## config.mk

```make
export PLATFORM = asap7
export DESIGN_NAME = x_wrr_arbiter
export DESIGN_NICKNAME = d
export VERILOG_FILES = /design/src/rtl/ebc_arb_pkg.sv /design/src/rtl/rr_prio_enc.sv /design/src/rtl/x_wrr_arbiter.sv
export SDC_FILE = /design/constraint.sdc
export NUM_CORES = 1
export LEC_CHECK = 0
export BUFFER_PORTS_ARGS = -buffer_cell BUFx2_ASAP7_75t_R
export CAP_MARGIN = 20
export CORE_AREA = 0.8 0.8 8.3 7.8
export CORNER = WC
export CTS_CLUSTER_SIZE = 24
export DETAILED_ROUTE_END_ITERATION = 10
export DIE_AREA = 0 0 9.1 8.6
export MAX_ROUTING_LAYER = M5
export PLACE_DENSITY_LB_ADDON = 0.1
export SLEW_MARGIN = 20
export SYNTH_ARGS = -nofsm -noshare
export SYNTH_HDL_FRONTEND = slang
export SYNTH_SLANG_ARGS = --single-unit
```

## constraint.sdc

```tcl
# times in ps, capacitances in fF
create_clock -name clk_i -period 390 [get_ports clk_i]
set_input_delay 58.5 -clock clk_i [delete_from_list [all_inputs] [get_ports clk_i]]
set_output_delay 58.5 -clock clk_i [all_outputs]
set_load 0.5 [all_outputs]
```

## src/rtl/ebc_arb_pkg.sv

```systemverilog
// Shared types and helpers for the row arbiter: FSM state, default burst
// weight and a one-hot to index converter.
package ebc_arb_pkg;

   typedef enum logic {
      IDLE  = 1'b0,
      GRANT = 1'b1
   } arb_state_e;

   localparam int DEFAULT_WEIGHT = 1;
   localparam int MAX_ROWS       = 256;

   // Callers zero-extend their one-hot vector to MAX_ROWS bits.
   function automatic int onehot_to_idx(input logic [MAX_ROWS-1:0] oh);
      int idx;
      idx = 0;
      for (int i = 0; i < MAX_ROWS; i++)
         if (oh[i]) idx = idx | i;
      return idx;
   endfunction

endpackage

```

## src/rtl/rr_prio_enc.sv

```systemverilog
// Lowest-set-bit priority encoder: one-hot of the lowest asserted request.
module rr_prio_enc #(
   parameter int ROWS = 8
) (
   input  logic [ROWS-1:0] req,
   output logic [ROWS-1:0] gnt,
   output logic            any
);

   assign gnt = req & (~req + ROWS'(1));
   assign any = |req;

endmodule

```

## src/rtl/x_wrr_arbiter.sv

```systemverilog
// Weighted round-robin row arbiter with ack handshake, refresh and group release.
// Per-row burst weights are honoured only when ARB_WEIGHT_EN is defined.
module x_wrr_arbiter
   import ebc_arb_pkg::*;
#(
   parameter int ROWS     = 8,
   parameter int X_WIDTH  = $clog2(ROWS),
   parameter int WEIGHT_W = 2
) (
   input  logic                     clk_i,
   input  logic                     reset_i,
   input  logic                     enable_i,
   input  logic                     refresh_i,
   input  logic [ROWS-1:0]          req_i,
   input  logic [ROWS*WEIGHT_W-1:0] weight_i,
   input  logic                     ack_i,
   output logic [ROWS-1:0]          gnt_o,
   output logic [X_WIDTH-1:0]       xadd_o,
   output logic                     valid_o,
   output logic                     grp_release_o
);

   arb_state_e           state_q, state_d;
   logic [ROWS-1:0]      gnt_q, gnt_d;
   logic [ROWS-1:0]      mask_q, mask_d;
   logic [X_WIDTH-1:0]   xadd_q, xadd_d;
   logic [WEIGHT_W-1:0]  credit_q, credit_d;
   logic                 ref_pend_q, ref_pend_d;
   logic                 grp_rel_q, grp_rel_d;

   logic [ROWS-1:0]      masked_req, masked_oh, raw_oh, win_oh, retire_mask;
   logic                 masked_any, raw_any;
   logic [X_WIDTH-1:0]   win_idx;
   logic [WEIGHT_W-1:0]  load_credit;
   logic [X_WIDTH:0]     shamt;
   logic                 retire;

   assign masked_req = req_i & mask_q;

   rr_prio_enc #(.ROWS(ROWS)) u_enc_masked (
      .req (masked_req),
      .gnt (masked_oh),
      .any (masked_any)
   );

   rr_prio_enc #(.ROWS(ROWS)) u_enc_raw (
      .req (req_i),
      .gnt (raw_oh),
      .any (raw_any)
   );

   // Masked winner first; an empty masked set wraps to the raw requests.
   assign win_oh  = masked_any ? masked_oh : raw_oh;
   assign win_idx = X_WIDTH'(onehot_to_idx(MAX_ROWS'(win_oh)));

`ifdef ARB_WEIGHT_EN
   logic [WEIGHT_W-1:0] win_weight;
   assign win_weight  = weight_i[int'(win_idx)*WEIGHT_W +: WEIGHT_W];
   assign load_credit = (win_weight == '0) ? WEIGHT_W'(DEFAULT_WEIGHT) : win_weight;
`else
   logic unused_weight;
   assign unused_weight = ^weight_i;
   assign load_credit   = WEIGHT_W'(DEFAULT_WEIGHT);
`endif

   // Extra bit so retiring the top row shifts the mask out to all zeros.
   assign shamt       = {1'b0, xadd_q} + (X_WIDTH+1)'(1);
   assign retire_mask = (ref_pend_q | refresh_i) ? '1 : ({ROWS{1'b1}} << shamt);

   always_comb begin
      state_d    = state_q;
      gnt_d      = gnt_q;
      xadd_d     = xadd_q;
      mask_d     = mask_q;
      credit_d   = credit_q;
      ref_pend_d = ref_pend_q;
      grp_rel_d  = 1'b0;
      retire     = 1'b0;
      case (state_q)
         IDLE: begin
            if (refresh_i) mask_d = '1;
            if (enable_i && raw_any) begin
               state_d  = GRANT;
               gnt_d    = win_oh;
               xadd_d   = win_idx;
               credit_d = load_credit;
            end
         end
         GRANT: begin
            if (refresh_i) ref_pend_d = 1'b1;
            if (ack_i) begin
               credit_d = credit_q - WEIGHT_W'(1);
               retire   = !((credit_q > WEIGHT_W'(1)) && req_i[xadd_q]);
            end else begin
               retire   = !req_i[xadd_q];
            end
            if (retire) begin
               state_d    = IDLE;
               gnt_d      = '0;
               mask_d     = retire_mask;
               ref_pend_d = 1'b0;
               grp_rel_d  = ((req_i & retire_mask) == '0);
            end
         end
         default: state_d = IDLE;
      endcase
   end

   always_ff @(posedge clk_i) begin
      if (reset_i) begin
         state_q    <= IDLE;
         gnt_q      <= '0;
         xadd_q     <= '0;
         mask_q     <= '1;
         credit_q   <= '0;
         ref_pend_q <= 1'b0;
         grp_rel_q  <= 1'b0;
      end else begin
         state_q    <= state_d;
         gnt_q      <= gnt_d;
         xadd_q     <= xadd_d;
         mask_q     <= mask_d;
         credit_q   <= credit_d;
         ref_pend_q <= ref_pend_d;
         grp_rel_q  <= grp_rel_d;
      end
   end

   assign gnt_o         = gnt_q;
   assign xadd_o        = xadd_q;
   assign valid_o       = |gnt_q;
   assign grp_release_o = grp_rel_q;

endmodule

```

==> results of run 1 <==
[cell type report]
cell class              instances  area (um2)
clock buffers                   3      0.2187
clock inverters                 1     0.07290
fillers                       311       19.20
inverters                      36       1.691
multi-input cells             137       14.84
flip-flops and latches         24       6.998
well taps                      50       1.458
repair buffers                 75       5.817
[final timing paths]
kind                                               end  slack, ps              startpoint  cells past startpoint
worst max register to register  mask_q[7]$_SDFFE_PP1P_        -37  xadd_o[1]$_SDFFE_PP0P_                      6
worst min-delay path             gnt_o[7]$_SDFFE_PP0P_         30                 reset_i                      2
worst min register to register   gnt_o[2]$_SDFFE_PP0P_         79   gnt_o[2]$_SDFFE_PP0P_                      1
worst max-delay path            mask_q[7]$_SDFFE_PP1P_        -37  xadd_o[1]$_SDFFE_PP0P_                      6
[worst register-to-register path, stage by stage (launching register included)]
cell and delay (ps):
DFFHQNx1 131, BUFx3 47, NOR2x1 15, AO222x2 70
OR2x6 49, OAI21x1 46, OA21x2 51
[state kept, by name, indices dropped and copies added, names as in the netlist]
name / flops
credit_q: 2
gnt_o: 8
grp_release_o: 1
xadd_o: 3
ref_pend_q: 1
state_q: 1
mask_q: 8
[layer usage]
layer	vias up	share of wire
M1	869	-
M2	1161	0.39
M3	128	0.48
M4	17	0.095
M5	0	0.026
M6	0	0
M7	-	0
[metrics by stage]
step / worst slack (ps) / instances / power [uW] / TNS [ps] / hold slack, ps
global route: -46.15 / 326 / 136.9 / -805.9 / 27.25
finish: -37.21 / 326 / 132.8 / -564.3 / 29.58
global placement: -33.55 / 313 / 103.7 / -410.7 / 80.40
CTS: -32.75 / 326 / 131.7 / -499.1 / 29.48
floorplan: -23.02 / 209 / 93.54 / -164.4 / 77.47
detailed placement: -40.61 / 313 / 104.2 / -516.9 / 81.50
[timing repair]
item / 4_1_cts / 5_1_grt
pin swaps: 14 / 7
resized for setup: 9 / 5
setup endpoints to repair: 23 / 23
setup buffers: 9 / 0
[kinds of logic (layout without fill, tap and decap cells)]
logic type,count (synthesis),count (layout)
compound gates,54,54
xor+xnor,1,1
buf+inv,48,115
flops,24,24
simple gates,82,82
[power groups by stage]
stage / clock network (uW) / logic, uW / registers (uW)
5_1_grt: 28.8 / 45.7 / 62.3
4_1_cts: 26.9 / 42.8 / 62.0
3_3_place_gp: 0 / 39.3 / 64.4
6_report: 27.0 / 43.7 / 62.1
2_1_floorplan: 0 / 29.6 / 64.0
3_5_place_dp: 0 / 39.7 / 64.5
[layout by cell type (no fill, tap or decap), drive strengths merged]
cell / netlist / layout
AND2: 6 / 6
AND3: 8 / 8
AND4: 2 / 2
AND5: 1 / 1
AO21: 9 / 9
AO22: 2 / 2
AO221: 1 / 1
AO222: 3 / 3
AO31: 1 / 1
AO32: 2 / 2
AOI21: 3 / 3
AOI211: 2 / 2
BUF: 12 / 78
DFFHQN: 24 / 24
INV: 36 / 37
NAND2: 12 / 12
NAND3: 1 / 1
NOR2: 5 / 5
NOR3: 1 / 1
OA21: 17 / 17
OA211: 3 / 3
OA31: 2 / 2
OA33: 1 / 1
OAI21: 4 / 4
OAI22: 4 / 4
OR2: 12 / 12
OR3: 18 / 18
OR4: 12 / 12
OR5: 4 / 4
XNOR2: 1 / 1
==> results by group, run 1 <==
Clock tree
  – CTS Sinks: 24
  – Clock Pin Slew Worst Setup and Hold Paths: about 73 ps
  – CTS tree: built
  – H-tree Lvls: 1
  – Quantity of hold-fixing buffers added after cts: 0
  – CTS Buf Count: 3
  – CTS root buffer: BUFx2
  – Clk buf depth: 2
  – Clock Latency Late Sink: about 77 ps

Critical path
  – Slowest cell on crit path: DFFHQNx1
  – WP buf/inv: 1
  – Crit path launch type: register
  – Crit Path Max Fanout: 7
  – WS Path Type: register to register
  – Worst Setup End Kind: register
  – CP top delay family: compound AO/OA/AOI/OAI gates
  – CP Data Arrival Time: a little under 500 ps
  – CP Cell Sequence: BUFx3, NOR2x1, AO222x2, OR2x6, OAI21x1, OA21x2
  – Worst endpoint required time: 449 ps
  – CP peak stage delay: around 130 ps

Synth
  – Simple-Gate Fraction of Synth Area: 0.3197
  – Cell taking the most area after synthesis: DFFHQNx1
  – Largest family of logic cells by synthesized area: simple AND/OR/NAND/NOR gates
  – Distinct cell type count of the synthesized netlist: 37
  – Post-synthesis cell area: ~25 um2
  – Synth Instances: between 200 and 250
  – Post-synthesis adder-cell area fraction: 0
  – Xor/xnor share of the synthesized area: 0.006536
  – Mean Syn Cell Area: between 0.1 and 0.15 um2
  – Largest cells by area after synthesis: DFFHQNx1 (29%), OA21x2 (7.1%), OR3x1 (6.4%), INVx1 (5.5%), OR4x1 (5.0%)
  – Most frequent cell after synthesis: INVx1
  – Post-synthesis compound-gate area fraction: 0.2698
  – Post-synthesis register bit count: 24
  – Predominant post-synthesis flop cell: DFFHQNx1
  – Synth top area share: 0.2852
  – Sequential area share after synthesis: 0.2852
  – YS warnings: 1
  – Mapped Nets: between 200 and 250
  – Post-synth ARST share: 0
  – Most instantiated cells after synthesis: INVx1 (31), DFFHQNx1 (24), OR3x1 (18)

Pwr
  – Clock network fraction of total power: 0.203
  – Flop pwr share: 0.468
  – Combinational Power Share: 0.329
  – Int Power: 89.28 uW
  – Sw frac: 0.3246
  – Sw power: between 40 and 50 uW
  – VDD IR max: 1330 uV
  – P_leak: just under 0.4 uW
  – Pwr dens: between 4000 and 5000 nW/um2

GRT
  – GRT Max-Usage Layer: M2
  – GRT overflow: 0
  – Largest net degree at the start of global routing: 19
  – GR Util All Layers: 0.1203
  – M4 Track Usage GR: 0.01427
  – M3 Resource Use GR: 0.1837
  – Vias in the first global route: about 2k
  – M2 Resource Use GR: 0.2262
  – First-pass GRT wire length: ~940 um

Drt
  – Via/cell ratio: 6.672
  – Routed length on M2: 224 um
  – Final ANT Viol Nets: 0
  – Remaining DRCs: 0
  – WL M3: between 200 and 300 um
  – Initial drt markers: 24
  – Total wire length: 568 um
  – Detailed Routing Iterations Pass 1: 4
  – WL M4: roughly 54 um
  – Total number of vias: 2,175
  – Post-DR wirelength/cell: 1.742 um

Timing
  – Worst-Margin Slew: around 120 ps
  – Final hold vios: 0
  – Final slew viol count: 0
  – Final period util: 1.095
  – Slew margin rel.: 0.6326
  – Worst Skew: between 7 and 8 ps
  – Fin worst setup slack: -37.21 ps
  – RSZ-0062 raised after global routing: yes
  – Fin crit period: around 430 ps
  – Final setup fails: 22
  – Fmax: approximately 2300 MHz

Worst hold path
  – Hold Crit Class: primary input to register

Place
  – Placed Area: slightly below 30 um2
  – Number of port buffers: 25
  – GPL Wtd Cong: about 0.63
  – Post-DP HPWL: around 460 um

Final layout
  – Fraction of layout cells with a size suffix above 1: 0.5000
  – Area Overhead vs Synth: 26.74%
  – Final nets: 306
  – Fin area: about 31 um2
  – Post-layout util: 0.6183
  – Inserted Diodes: 0

Run
  – Max-cap violation count: 0

Status
  – Failing checks: setup timing
  – Status: finished, violations left

Floorplanning
  – Die X: a little over 9 um
  – Row cnt: 25
  – Core Box Area: 50.30 um2
  – Boundary pin count: 42
  – Initial Utilization: 0.4878
  – Die height: approximately 8.6 um
  – Die Footprint: approximately 78 um2
Power figures use the tool's default switching activity.
==> run 2: changes to the inputs <==
--- a/config.mk
+++ b/config.mk
@@ -7,13 +7,14 @@
 export LEC_CHECK = 0
 export BUFFER_PORTS_ARGS = -buffer_cell BUFx2_ASAP7_75t_R
 export CAP_MARGIN = 20
-export CORE_AREA = 0.8 0.8 8.3 7.8
+export CORE_AREA = 1 1 8.5 8
 export CORNER = WC
 export CTS_CLUSTER_SIZE = 24
 export DETAILED_ROUTE_END_ITERATION = 10
-export DIE_AREA = 0 0 9.1 8.6
+export DIE_AREA = 0 0 9.5 9
 export MAX_ROUTING_LAYER = M5
 export PLACE_DENSITY_LB_ADDON = 0.1
+export SETUP_SLACK_MARGIN = 15.0
 export SLEW_MARGIN = 20
 export SYNTH_ARGS = -nofsm -noshare
 export SYNTH_HDL_FRONTEND = slang
==> run 2 against run 1 <==
Against the previous run:
- the run still ends with setup timing unresolved
- setup slack improved by 1.8 ps
- critical path depth did not move
- non-clock buffer count rose by 4
- cell count grew 1.2%
- combinational power up 2%
- largest power group unchanged
- highest routed layer unchanged
==> results by group, run 2 (same netlist as run 1, synthesis figures left out) <==
Pwr
  – Flop pwr share: 0.459 (-0.009)
  – Clock network fraction of total power: 0.211 (+0.008)
  – Sw power: 42.02 uW (-2.5%)
  – Pwr dens: 4290 nW/um2 (+0.50%)
  – Combinational Power Share: 0.330 (about the same)
  – Int Power: 92.50 uW (+3.6%)
  – P_leak: 0.3965 uW (+1.8%)
  – VDD IR max: 1372 uV (+3.2%)
  – Sw frac: 0.3114 (-0.01313)

Floorplanning
  – Die X: 9.500 um (+4.4%)
  – Die Footprint: 85.50 um2 (+9.3%)
  – Core Box Area: 50.30 um2 (unchanged)
  – Die height: 9 um (+4.7%)
  – Boundary pin count: 42 (unchanged)
  – Initial Utilization: 0.4878 (unchanged)
  – Row cnt: 25 (unchanged)

Final layout
  – Final nets: 310 (+1.3%)
  – Fin area: 31.45 um2 (+1.1%)
  – Inserted Diodes: 0 (unchanged)
  – Post-layout util: 0.6252 (+0.006956)
  – Fraction of layout cells with a size suffix above 1: 0.5036 (+0.003571)
  – Most frequent cells in the layout: BUFx2 (68), INVx1 (30), DFFHQNx1 (24), OA21x2 (17), OR3x1 (17)
  – FILL cells: 288 (-7.4%)
  – Commonest non-fill, non-tap cell in the layout: BUFx2
  – Area Overhead vs Synth: 28.16%

Critical path
  – WP buf/inv: 0 (-1)
  – WS Path Type: register to register
  – FF-to-FF End: gnt_o[4]$_SDFFE_PP0P_
  – R2R depth: 6 (unchanged)
  – Slowest cell on crit path: DFFHQNx1
  – CP Data Arrival Time: 479 ps (-7 ps)
  – Crit path launch type: register
  – Worst endpoint required time: 444 ps (-5 ps)
  – CP peak stage delay: 125 ps (-6 ps)
  – Worst Setup End Kind: register
  – Reg-to-Reg Start: xadd_o[0]$_SDFFE_PP0P_
  – Crit Path Max Fanout: 6 (-1)
  – Reg-to-reg slack, setup: -35 ps (+2 ps)
  – CP Cell Sequence: OR2x2, OAI21x1, AO222x2, OA21x2, OR3x2, OAI22x1
  – CP top delay family: compound AO/OA/AOI/OAI gates

Drt
  – Remaining DRCs: 0 (unchanged)
  – Post-DR wirelength/cell: 1.755 um (+0.70%)
  – Final ANT Viol Nets: 0 (unchanged)
  – Detailed Routing Iterations Pass 1: 3 (-1)
  – Initial drt markers: 39 (+63%)
  – Total number of vias: 2,195 (+0.92%)
  – Total wire length: 579 um (+1.9%)
  – Via/cell ratio: 6.652 (-0.30%)

Clock tree
  – Clk buf depth: 2 (unchanged)
  – Clock Latency Late Sink: 75 ps (about the same)
  – CTS Sinks: 24 (unchanged)
  – CTS tree: built
  – Quantity of hold-fixing buffers added after cts: 0 (unchanged)
  – CTS Buf Count: 3 (unchanged)
  – Clock Pin Slew Worst Setup and Hold Paths: 69 ps (-4 ps)
  – H-tree Lvls: 1 (unchanged)
  – CTS root buffer: BUFx2

Timing
  – Slew margin rel.: 0.6587 (+0.02615)
  – Fin crit period: 425.4 ps (-1.823 ps)
  – Worst-Margin Slew: 109.2 ps (-8.368 ps)
  – Final period util: 1.091 (-0.004674)
  – RSZ-0062 raised after global routing: yes
  – Fin worst setup slack: -35.38 ps (+1.823 ps)
  – Worst Skew: 7.570 ps (+0.4658 ps)
  – Final setup fails: 22 (unchanged)
  – Fmax: 2351 MHz (+0.43%)
  – Final hold vios: 0 (unchanged)
  – Final slew viol count: 0 (unchanged)
  – Setup_tns: -575.5 ps (-11.21 ps)

GRT
  – GR Util All Layers: 0.1128 (-0.007475)
  – M2 Resource Use GR: 0.2065 (-0.01968)
  – M3 Resource Use GR: 0.1759 (-0.007818)
  – Largest net degree at the start of global routing: 19 (unchanged)
  – First-pass GRT wire length: 941 um (+0.64%)
  – Vias in the first global route: 2,104 (+2.9%)
  – M4 Track Usage GR: 0.01456 (+0.0002931)
  – GRT Max-Usage Layer: M2
  – GRT overflow: 0 (unchanged)

Status
  – Status: finished, violations left
  – Failing checks: setup timing

Worst hold path
  – WHS Endpoint: gnt_o[7]$_SDFFE_PP0P_
  – Hold Crit Class: primary input to register
  – Hold Path Cell Cnt: 2 (unchanged)
  – Start point of the worst hold path: reset_i

Place
  – Placed Area: 29.68 um2 (about the same)
  – Pre-CTS setup slack: -39.11 ps (+1.500 ps)
  – GPL Wtd Cong: 0.6157 (-2.5%)
  – Post-DP HPWL: 457.5 um (-0.74%)
  – Number of port buffers: 25 (unchanged)

Run
  – Max-cap violation count: 0 (unchanged)
[run 2: layer usage]
metal,part of all wire,routed length [um]
M3,0.48,278
M6,0,0
M4,0.092,53
M5,0.024,14
M2,0.40,231
M7,0,0
[run 2: worst max path at each step]
| stage | end | cells past startpoint | start | slack [ps] |
|---|---|---|---|---|
| finish | gnt_o[4]$_SDFFE_PP0P_ | 6 | xadd_o[0]$_SDFFE_PP0P_ | -35 |
| floorplan | gnt_o[6]$_SDFFE_PP0P_ | 7 | xadd_o[2]$_SDFFE_PP0P_ | -23 |
| detailed placement | mask_q[3]$_SDFFE_PP1P_ | 7 | xadd_o[1]$_SDFFE_PP0P_ | -39 |
| global placement | mask_q[3]$_SDFFE_PP1P_ | 7 | xadd_o[1]$_SDFFE_PP0P_ | -34 |
| CTS | gnt_o[3]$_SDFFE_PP0P_ | 6 | xadd_o[0]$_SDFFE_PP0P_ | -33 |
| global route | grp_release_o$_SDFF_PP0_ | 7 | xadd_o[0]$_SDFFE_PP0P_ | -45 |
[run 2: power groups by stage]
stage	Sequential, uW	Combinational [uW]	Clock, uW
final	61.9	44.5	28.4
after global routing	62.1	46.3	29.8
after CTS	61.9	43.1	28.2
after detailed placement	64.5	39.3	0
after global placement	64.4	39.0	0
after floorplan	64.0	29.7	0
[run 2: layout make-up]
cell class | count | area, um2 | share of cell area
clock buffer | 4 | 0.3353 | 0.01066
timing repair buffer | 79 | 6.197 | 0.1970
sequential | 24 | 6.998 | 0.2225
tap | 50 | 1.458 | 0.04636
inverter | 36 | 1.677 | 0.05331
multi-input combinational | 137 | 14.78 | 0.4701
[run 2: repair_timing]
item / 4_1_cts / 5_1_grt
hold endpoints to repair: 0 / 0
resized for setup: 11 / 5
setup endpoints to repair: 23 / 23
setup buffers: 11 / 2
pin swaps: 16 / 12
[run 2: per-stage QoR]
stage | total power [uW] | std cells | hold slack, ps
global placement | 103.4 | 313 | 80.46
CTS | 133.2 | 328 | 30.26
global route | 138.2 | 330 | 30.64
finish | 134.9 | 330 | 29.83
detailed placement | 103.8 | 313 | 82.20
floorplan | 93.62 | 209 | 77.47
==> run 3: changes to the inputs <==
--- a/config.mk
+++ b/config.mk
@@ -7,11 +7,11 @@
 export LEC_CHECK = 0
 export BUFFER_PORTS_ARGS = -buffer_cell BUFx2_ASAP7_75t_R
 export CAP_MARGIN = 20
-export CORE_AREA = 1 1 8.5 8
+export CORE_AREA = 1 1 7.9 7.5
 export CORNER = WC
 export CTS_CLUSTER_SIZE = 24
 export DETAILED_ROUTE_END_ITERATION = 10
-export DIE_AREA = 0 0 9.5 9
+export DIE_AREA = 0 0 8.9 8.5
 export MAX_ROUTING_LAYER = M5
 export PLACE_DENSITY_LB_ADDON = 0.1
 export SETUP_SLACK_MARGIN = 15.0
==> constraint.sdc (replaced) <==
# times in ps, capacitances in fF
create_clock -name clk_i -period 550 [get_ports clk_i]
set_input_delay 82.5 -clock clk_i [delete_from_list [all_inputs] [get_ports clk_i]]
set_output_delay 82.5 -clock clk_i [all_outputs]
set_load 0.5 [all_outputs]
==> run 3 against run 2 <==
Against the previous run:
- the flow now finishes without violations
- critical path type unchanged
- critical path depth shrank 1
- global-route usage shrank 0.16 points
- power shrank 35%
- register-to-register slack gained 110 ps
- hold slack gained 19 ps
- clock skew grew 0.99 ps
==> results by group, run 3 (same netlist as run 1, synthesis figures left out) <==
Status
  – Status: complete, no violations

GRT
  – First-pass GRT wire length: 819 um (-13%)
  – Largest net degree at the start of global routing: 19 (unchanged)
  – GRT overflow: 0 (unchanged)
  – GR Util All Layers: 0.1112 (-0.001601)
  – Vias in the first global route: 1,799 (-14%)

Floorplanning
  – Die X: 8.900 um (-6.3%)
  – Die Footprint: 75.65 um2 (-12%)
  – Row cnt: 23 (-8.0%)
  – Core Box Area: 42.59 um2 (-15%)
  – Initial Utilization: 0.5762 (+0.08835)
  – Boundary pin count: 42 (unchanged)
  – Die height: 8.500 um (-5.6%)

Timing
  – Final slew viol count: 0 (unchanged)
  – RSZ-0062 raised after global routing: no
  – Fmax: 2126 MHz (-9.6%)
  – Final setup fails: 0 (-100%)
  – Worst Skew: 8.558 ps (+0.9882 ps)
  – Fin crit period: 470.4 ps (+45.06 ps)
  – Slew margin rel.: 0.4421 (-0.2166)
  – Final period util: 0.8554 (-0.2354)
  – Fin worst setup slack: 79.56 ps (+114.9 ps)
  – Worst-Margin Slew: 178.5 ps (+69.33 ps)
  – Final hold vios: 0 (unchanged)
  – Setup_tns: 0 ps (+575.5 ps)

Clock tree
  – CTS root buffer: BUFx2
  – H-tree Lvls: 1 (unchanged)
  – CTS Buf Count: 3 (unchanged)
  – CTS tree: built
  – Clk buf depth: 2 (unchanged)
  – Clock Latency Late Sink: 78 ps (+2 ps)
  – Post-cts repair resize count: 0 (-11)
  – Clock Pin Slew Worst Setup and Hold Paths: 73 ps (+3 ps)
  – CTS Sinks: 24 (unchanged)
  – # Post-CTS Setup Buffers: 0 (-11)
  – Quantity of hold-fixing buffers added after cts: 0 (unchanged)

Place
  – Placed cells: 268 (-14%)
  – Post-DP HPWL: 392.1 um (-14%)
  – Number of port buffers: 25 (unchanged)
  – Pre-CTS setup slack: 94.98 ps (+134.1 ps)
  – Placed Area: 26.45 um2 (-11%)
  – GPL Wtd Cong: 0.6004 (-2.5%)

Drt
  – Final ANT Viol Nets: 0 (unchanged)
  – Total wire length: 504 um (-13%)
  – Via/cell ratio: 6.982 (+5.0%)
  – WL M3: 240 um (-14%)
  – Detailed Routing Iterations Pass 1: 4 (+1)
  – Remaining DRCs: 0 (unchanged)
  – Routed length on M2: 212 um (-8.2%)
  – Initial drt markers: 31 (-21%)
  – Post-DR wirelength/cell: 1.853 um (+5.6%)
  – WL M4: 35 um (-34%)
  – Total number of vias: 1,899 (-13%)

Final layout
  – Final nets: 256 (-17%)
  – Inserted Diodes: 0 (unchanged)
  – Area Overhead vs Synth: 8.973%
  – Post-layout util: 0.6279 (+0.002650)
  – Fin area: 26.74 um2 (-15%)
  – FILL cells: 263 (-8.7%)
  – Layout Cells excl Fill: 272 (-18%)
  – Commonest non-fill, non-tap cell in the layout: INVx1
  – Most frequent cells in the layout: INVx1 (31), BUFx2 (28), DFFHQNx1 (24), OR3x1 (18), OA21x2 (17)
  – Fraction of layout cells with a size suffix above 1: 0.3717 (-0.1319)

Pwr
  – Pwr dens: 3259 nW/um2 (-24%)
  – P_leak: 0.3088 uW (-22%)
  – VDD IR max: 1202 uV (-12%)

Critical path
  – Worst Setup End Kind: register
  – Crit Path Max Fanout: 15 (+9)
  – Crit path launch type: register
  – CP peak stage delay: 166 ps (+41 ps)
  – WS Path Type: register to register
  – CP Cell Sequence: NOR2x1, AO222x2, OR2x2, OAI21x1, OA21x2
  – CP Data Arrival Time: 527 ps (+47 ps)
  – Slowest cell on crit path: DFFHQNx1
  – Worst endpoint required time: 606 ps (+162 ps)

Run
  – Max-cap violation count: 0 (unchanged)

Worst hold path
  – Hold Crit Class: primary input to register
==> run 3: cell count changes in the layout (fill, tap and decap cells not counted), sizes merged <==
cell / previous run / this run
BUF: 83 / 28
INV: 36 / 37
==> run 3: final cells by class <==
class | instances | area (um2) | area share
multi-input cells | 137 | 14.62 | 0.5469
clock inverters | 1 | 0.07290 | 0.002726
repair buffers | 25 | 1.823 | 0.06816
clock buffers | 3 | 0.2187 | 0.008179
flip-flops and latches | 24 | 6.998 | 0.2617
inverters | 36 | 1.662 | 0.06216
well taps | 46 | 1.341 | 0.05016
==> run 3: final timing paths <==
check                                       startpoint                     end  slack [ps]  depth (start not counted)
worst max-delay path            xadd_o[1]$_SDFFE_PP0P_  mask_q[3]$_SDFFE_PP1P_          80                          5
worst min-delay path                          req_i[1]   gnt_o[1]$_SDFFE_PP0P_          48                          3
worst max register to register  xadd_o[1]$_SDFFE_PP0P_  mask_q[3]$_SDFFE_PP1P_          80                          5
worst min register to register   gnt_o[2]$_SDFFE_PP0P_   gnt_o[2]$_SDFFE_PP0P_          80                          1
==> run 3: stage by stage <==
stage | hold slack [ps] | power (uW)
global route | 48.40 | 89.56
detailed placement | 82.07 | 69.72
floorplan | 78.96 | 66.15
global placement | 81.45 | 69.42
CTS | 45.68 | 87.28
finish | 48.45 | 87.14
==> run 3: per-layer routing <==
| layer | share of wire | global-route usage | up-vias |
|---|---|---|---|
| M1 | - | - | 769 |
| M2 | 0.42 | 0.1976 | 1003 |
| M3 | 0.48 | 0.1727 | 112 |
| M4 | 0.069 | 0.01933 | 15 |
| M5 | 0.030 | 0.02265 | 0 |
| M6 | 0 | - | 0 |
| M7 | 0 | - | - |
==> run 3: critical path, delay by kind of cell (launching register included) <==
kind	cells	cell delay, ps
flops	1	166
simple gates	2	104
compound gates	3	176
==> run 3: power breakdown <==
group          internal (uW)  switching, uW  total, uW
clock network           5.12           13.7       18.8
registers               42.5           2.49       45.0
logic                   10.8           12.3       23.3
